### src/rtl/imem_access_arbiter.sv
// Arbitrates a single-port synchronous-read instruction memory between the fetch unit
// and the loader/debug port, with address checking and a one-cycle response stage.
module imem_access_arbiter #(
    parameter int          MEM_SIZE   = 128,
    parameter int          MAX_WAIT   = 4,
    parameter logic [31:0] NOP_WORD   = 32'h0000_0013,
    localparam int         ADDR_WIDTH = $clog2(MEM_SIZE)
) (
    input  logic                  clk,
    input  logic                  rst_n,
    input  logic                  load_lock,
    input  logic                  f_req_valid,
    output logic                  f_req_ready,
    input  logic [31:0]           f_req_addr,
    output logic                  f_rsp_valid,
    output logic [31:0]           f_rsp_data,
    output logic                  f_rsp_err,
    input  logic                  l_req_valid,
    output logic                  l_req_ready,
    input  logic [31:0]           l_req_addr,
    input  logic                  l_req_we,
    input  logic [31:0]           l_req_wdata,
    output logic                  l_rsp_valid,
    output logic [31:0]           l_rsp_data,
    output logic                  l_rsp_err,
    output logic                  mem_en,
    output logic                  mem_we,
    output logic [ADDR_WIDTH-1:0] mem_addr,
    output logic [31:0]           mem_wdata,
    input  logic [31:0]           mem_rdata
);

    localparam int              SW         = $clog2(MAX_WAIT + 1);
    localparam logic [SW-1:0]   MAX_WAIT_C = SW'(MAX_WAIT);
    localparam logic [SW-1:0]   STARVE_ONE = SW'(1);
    localparam logic [29:0]     MEM_SIZE_C = 30'(MEM_SIZE);

    logic [SW-1:0] starve_q, starve_d;
    logic          rsp_valid_q, rsp_valid_d;
    logic          rsp_owner_q, rsp_owner_d;
    logic          rsp_we_q, rsp_we_d;
    logic          rsp_err_q, rsp_err_d;

    logic          f_cand_s, l_cand_s, f_grant_s, l_grant_s, grant_s;
    logic [31:0]   sel_addr_s;
    logic [29:0]   word_idx_s;
    logic          addr_err_s;
    logic [31:0]   rsp_data_s;

    // Arbitration: loader preferred, fetch forced through once it has waited MAX_WAIT cycles.
    // Grants are held off while rst_n is low so the memory strobe stays quiet in reset.
    always_comb begin
        f_cand_s  = f_req_valid && !load_lock && rst_n;
        l_cand_s  = l_req_valid && rst_n;
        l_grant_s = 1'b0;
        f_grant_s = 1'b0;
        if (l_cand_s && f_cand_s) begin
            f_grant_s = (starve_q == MAX_WAIT_C);
            l_grant_s = !f_grant_s;
        end else begin
            f_grant_s = f_cand_s;
            l_grant_s = l_cand_s;
        end
        grant_s     = f_grant_s || l_grant_s;
        f_req_ready = f_grant_s;
        l_req_ready = l_grant_s;
    end

    // Fetch starvation counter next state.
    always_comb begin
        starve_d = starve_q;
        if (load_lock || !f_req_valid || f_grant_s) begin
            starve_d = '0;
        end else if (starve_q != MAX_WAIT_C) begin
            starve_d = starve_q + STARVE_ONE;
        end else begin
            starve_d = starve_q;
        end
    end

    // Decode of the granted address and memory drive; errored accesses never reach the array.
    always_comb begin
        sel_addr_s = l_grant_s ? l_req_addr : f_req_addr;
        word_idx_s = sel_addr_s[31:2];
        addr_err_s = (sel_addr_s[1:0] != 2'b00) || (word_idx_s >= MEM_SIZE_C);
        mem_en     = 1'b0;
        mem_we     = 1'b0;
        mem_addr   = '0;
        mem_wdata  = 32'h0000_0000;
        if (grant_s && !addr_err_s) begin
            mem_en   = 1'b1;
            mem_addr = word_idx_s[ADDR_WIDTH-1:0];
            mem_we   = l_grant_s && l_req_we;
            if (l_grant_s && l_req_we) begin
                mem_wdata = l_req_wdata;
            end else begin
                mem_wdata = 32'h0000_0000;
            end
        end else begin
            mem_en = 1'b0;
        end
    end

    // Response stage next state: who was granted and what kind of access it was.
    always_comb begin
        rsp_valid_d = grant_s;
        rsp_owner_d = l_grant_s;
        rsp_we_d    = l_grant_s && l_req_we;
        rsp_err_d   = grant_s && addr_err_s;
    end

    // State registers.
    always_ff @(posedge clk or negedge rst_n) begin
        if (!rst_n) begin
            starve_q    <= '0;
            rsp_valid_q <= 1'b0;
            rsp_owner_q <= 1'b0;
            rsp_we_q    <= 1'b0;
            rsp_err_q   <= 1'b0;
        end else begin
            starve_q    <= starve_d;
            rsp_valid_q <= rsp_valid_d;
            rsp_owner_q <= rsp_owner_d;
            rsp_we_q    <= rsp_we_d;
            rsp_err_q   <= rsp_err_d;
        end
    end

    // Response data select and steering to the owning requester; read data passes straight through.
    always_comb begin
        if (rsp_err_q) begin
            rsp_data_s = rsp_we_q ? 32'h0000_0000 : NOP_WORD;
        end else if (rsp_we_q) begin
            rsp_data_s = 32'h0000_0000;
        end else begin
            rsp_data_s = mem_rdata;
        end
        f_rsp_valid = 1'b0;
        f_rsp_data  = 32'h0000_0000;
        f_rsp_err   = 1'b0;
        l_rsp_valid = 1'b0;
        l_rsp_data  = 32'h0000_0000;
        l_rsp_err   = 1'b0;
        if (rsp_valid_q && rsp_owner_q) begin
            l_rsp_valid = 1'b1;
            l_rsp_data  = rsp_data_s;
            l_rsp_err   = rsp_err_q;
        end else if (rsp_valid_q) begin
            f_rsp_valid = 1'b1;
            f_rsp_data  = rsp_data_s;
            f_rsp_err   = rsp_err_q;
        end else begin
            f_rsp_valid = 1'b0;
        end
    end

endmodule
### config.mk
export PLATFORM = asap7
export DESIGN_NAME = imem_access_arbiter
export DESIGN_NICKNAME = d
export VERILOG_FILES = /design/src/rtl/imem_access_arbiter.sv
export SDC_FILE = /design/constraint.sdc
export NUM_CORES = 1
export LEC_CHECK = 0
export ABC_AREA = 1
export BUFFER_PORTS_ARGS = -buffer_cell BUFx3_ASAP7_75t_R
export CAP_MARGIN = 30
export CORE_AREA = 1 1 9.3 9.5
export CORNER = BC
export CTS_CLUSTER_DIAMETER = 5
export CTS_CLUSTER_SIZE = 25
export DETAILED_ROUTE_END_ITERATION = 7
export DIE_AREA = 0 0 10.3 10.5
export GPL_TIMING_DRIVEN = 0
export PLACE_DENSITY = 0.88
export SLEW_MARGIN = 0
export SYNTH_ARGS = -nofsm -noshare
export SYNTH_HDL_FRONTEND = slang
export SYNTH_SLANG_ARGS = --single-unit
### constraint.sdc
# times in ps, capacitances in fF
create_clock -name clk -period 310 [get_ports clk]
set_clock_uncertainty 10 [all_clocks]
set_input_delay 31 -clock clk [delete_from_list [all_inputs] [get_ports clk]]
set_output_delay 31 -clock clk [all_outputs]
set_load 2 [all_outputs]
==> run metrics <==
status complete, no violations; internal power 0.117 mW; Worst Setup End Kind primary output; Die Ht 10.5 um; Cell variety after synth 20; CTS Sinks 7; mapped cell area 26.2 um^2; Skew-Pair Late Insertion Delay 27 ps; unrepaired setup endpoints after global routing false; Worst Setup Start Kind flop; routed vias 3216; MaxCap Viol Count 0; ratio of cells with drive above 1 in the final layout 0.581; Final Max Tran Viols 0; final setup fails 0; I/O Buffers 244; initial drt markers 87; Min Hold Slack 5.83 ps; # IOs 245; fraction of the cycle the final worst path needs 0.955; DR pass1 iterations 6; post-synthesis cell count 261; Die W 10.3 um; clock transition at the registers of the reported paths 10 ps; Worst Hold Class in2reg; final hold vios 0; Net Sw Power 0.0720 mW; register bit total from synthesis 7; vias in the first global route 3206; Seq/Total Area, Yosys 0.101; TritonCTS Buffers 3; first-pass GRT wire length 1540 um; Nets 653; Fillers 378; GRT Total Usage 0.110; fin crit period 296 ps; YS warnings 1; Mapped Avg Cell Area 0.100 um^2; DR WL/cell 1.71 um; crit path max fanout 11; TritonCTS clock tree built; postcts setup bufs 0; WS Path Type reg2out; peak supply drop 0.00100 V; Max-slew headroom 0.850; Slew @ Worst Pin 47.9 ps; DP HPWL 924 um; leak pwr 33.7 nW; drt total wl 992 um; CORE AREA 69.2 um^2; power per cell area 3770 nW/um^2; largest net degree at the start of global routing 12; Worst Path Required 269 ps; setup TNS 0 ps; Gate power share 0.711; Peak Freq 3380 MHz; CTS Root Cell BUFx2; drt drc 0; Die Footprint 108 um^2; H-tree levels 1; grt total ovfl 0; post-synthesis to final-layout area growth 91.5%; Routed Antenna Nets 0; row cnt 31; Initial Utilization 0.378; Max Root-Sink Buffers 2; routability cong. 0.604; Seq pwr share 0.136; drt via density 5.54; Switching Fraction 0.382; clock network power share 0.153; Arr. time, crit path 255 ps; antenna cells 0
-- cells in the mapped netlist --
| master | number | area [um^2] |
|---|---|---|
| NAND2x1 | 16 | 1.40 |
| BUFx4f | 1 | 0.117 |
| INVx1 | 40 | 1.75 |
| AND2x2 | 15 | 1.31 |
| BUFx6f | 3 | 0.437 |
| OR2x2 | 2 | 0.175 |
| NAND2x2 | 1 | 0.146 |
| OAI21x1 | 2 | 0.233 |
| OA211x2 | 7 | 0.816 |
| BUFx3 | 4 | 0.350 |
| XNOR2x2 | 1 | 0.160 |
| AOI21x1 | 8 | 0.933 |
| AND3x1 | 60 | 5.25 |
| TIEHIx1 | 1 | 0.0437 |
| NOR2x1 | 43 | 3.76 |
| INVx2 | 2 | 0.117 |
| DFFASRHQNx1 | 7 | 2.65 |
| OA21x2 | 1 | 0.102 |
| BUFx2 | 13 | 0.948 |
| NOR3x1 | 34 | 5.45 |
-- cell type report --
class	count	area [um^2]	share of cell area
multi-input combinational	190	19.7	0.394
inverter	42	1.87	0.0373
tap	62	1.81	0.0361
clock buffer	4	0.292	0.00582
buffer	21	1.85	0.0370
tie	7	0.306	0.00611
timing repair buffer	247	21.6	0.431
sequential	7	2.65	0.0530
-- metrics by stage --
stage          area (um^2)  worst slack, ps   util  power (mW)  std cells
4_1_cts               50.1             13.9  0.724       0.190        580
3_5_place_dp          49.6             45.2  0.717       0.160        573
6_report              50.1             14.1  0.724       0.189        580
3_3_place_gp          49.6             46.1  0.717       0.158        573
2_1_floorplan         26.4             69.0      -      0.0834        267
5_1_grt               50.1             4.05  0.724       0.196        580
-- logic make-up after synthesis --
| family | Yosys count | share of synthesized area |
|---|---|---|
| buffers and inverters | 63 | 0.142 |
| other | 1 | 0.00167 |
| AND/OR/NAND/NOR | 171 | 0.669 |
| AO/OA/AOI/OAI | 18 | 0.0797 |
| flip-flops | 7 | 0.101 |
| XOR/XNOR | 1 | 0.00613 |
-- layer usage --
layer	part of all wire	wire, um	vias up	GRT usage
M7	0	0	-	0
M2	0.31	303	1475	0.202
M4	0.22	217	80	0.0952
M3	0.40	393	317	0.197
M5	0.079	78	0	0.0527
M1	-	-	1344	-
M6	0	0	0	0
-- power by group through the flow --
| stage | Sequential (mW) | Combinational (mW) | Clock, mW |
|---|---|---|---|
| 3_3_place_gp | 0.0261 | 0.132 | 0 |
| 6_report | 0.0257 | 0.134 | 0.0289 |
| 3_5_place_dp | 0.0261 | 0.134 | 0 |
| 5_1_grt | 0.0258 | 0.139 | 0.0305 |
| 2_1_floorplan | 0.0260 | 0.0574 | 0 |
| 4_1_cts | 0.0257 | 0.135 | 0.0295 |
-- timing repair --
action | 4_1_cts | 5_1_grt
gates resized for setup | 0 | 0
hold buffers | 3 | 0
hold endpoints to repair | 7 | 0
setup endpoints to repair | 0 | 0
-- worst max-delay path, stage by stage (launching register included) --
cell	delay, ps
DFFASRHQNx1	53
NAND2x2	16
NOR2x1	14
AOI21x1	15
BUFx3	22
NOR3x1	19
OAI21x1	29
BUFx6f	25
NOR3x1	11
BUFx3	17
-- cells in the final DEF, fill, tap and decap left out --
cell | synthesis | final
OA21x2 | 1 | 1
NOR2x1 | 43 | 43
OR2x2 | 2 | 2
NOR3x1 | 34 | 34
DFFASRHQNx1 | 7 | 7
NAND2x2 | 1 | 1
BUFx4f | 1 | 1
AOI21x1 | 8 | 8
OA211x2 | 7 | 7
NAND2x1 | 16 | 16
TIEHIx1 | 1 | 7
BUFx2 | 13 | 20
XNOR2x2 | 1 | 1
INVx2 | 2 | 2
AND3x1 | 60 | 60
AND2x2 | 15 | 15
OAI21x1 | 2 | 2
BUFx6f | 3 | 3
INVx1 | 40 | 40
BUFx3 | 4 | 248
-- final timing paths --
kind                        startpoint            end  slack, ps  cells after the start
max reg2reg                starve_q[0]      rsp_err_q        120                      7
min                           l_req_we       rsp_we_q          6                      2
min in group asynchronous        rst_n      rsp_err_q         10                      3
max                        starve_q[0]  mem_wdata[15]         14                      9
max in group asynchronous        rst_n    rsp_owner_q        248                      4
min reg2reg                starve_q[0]    starve_q[1]         46                      2
-- sequential cells by signal, summed over array words and instances (netlist names) --
signal / count
rsp_owner_q: 1
rsp_we_q: 1
starve_q: 3
rsp_err_q: 1
rsp_valid_q: 1
(Power assumes the default switching activity.)
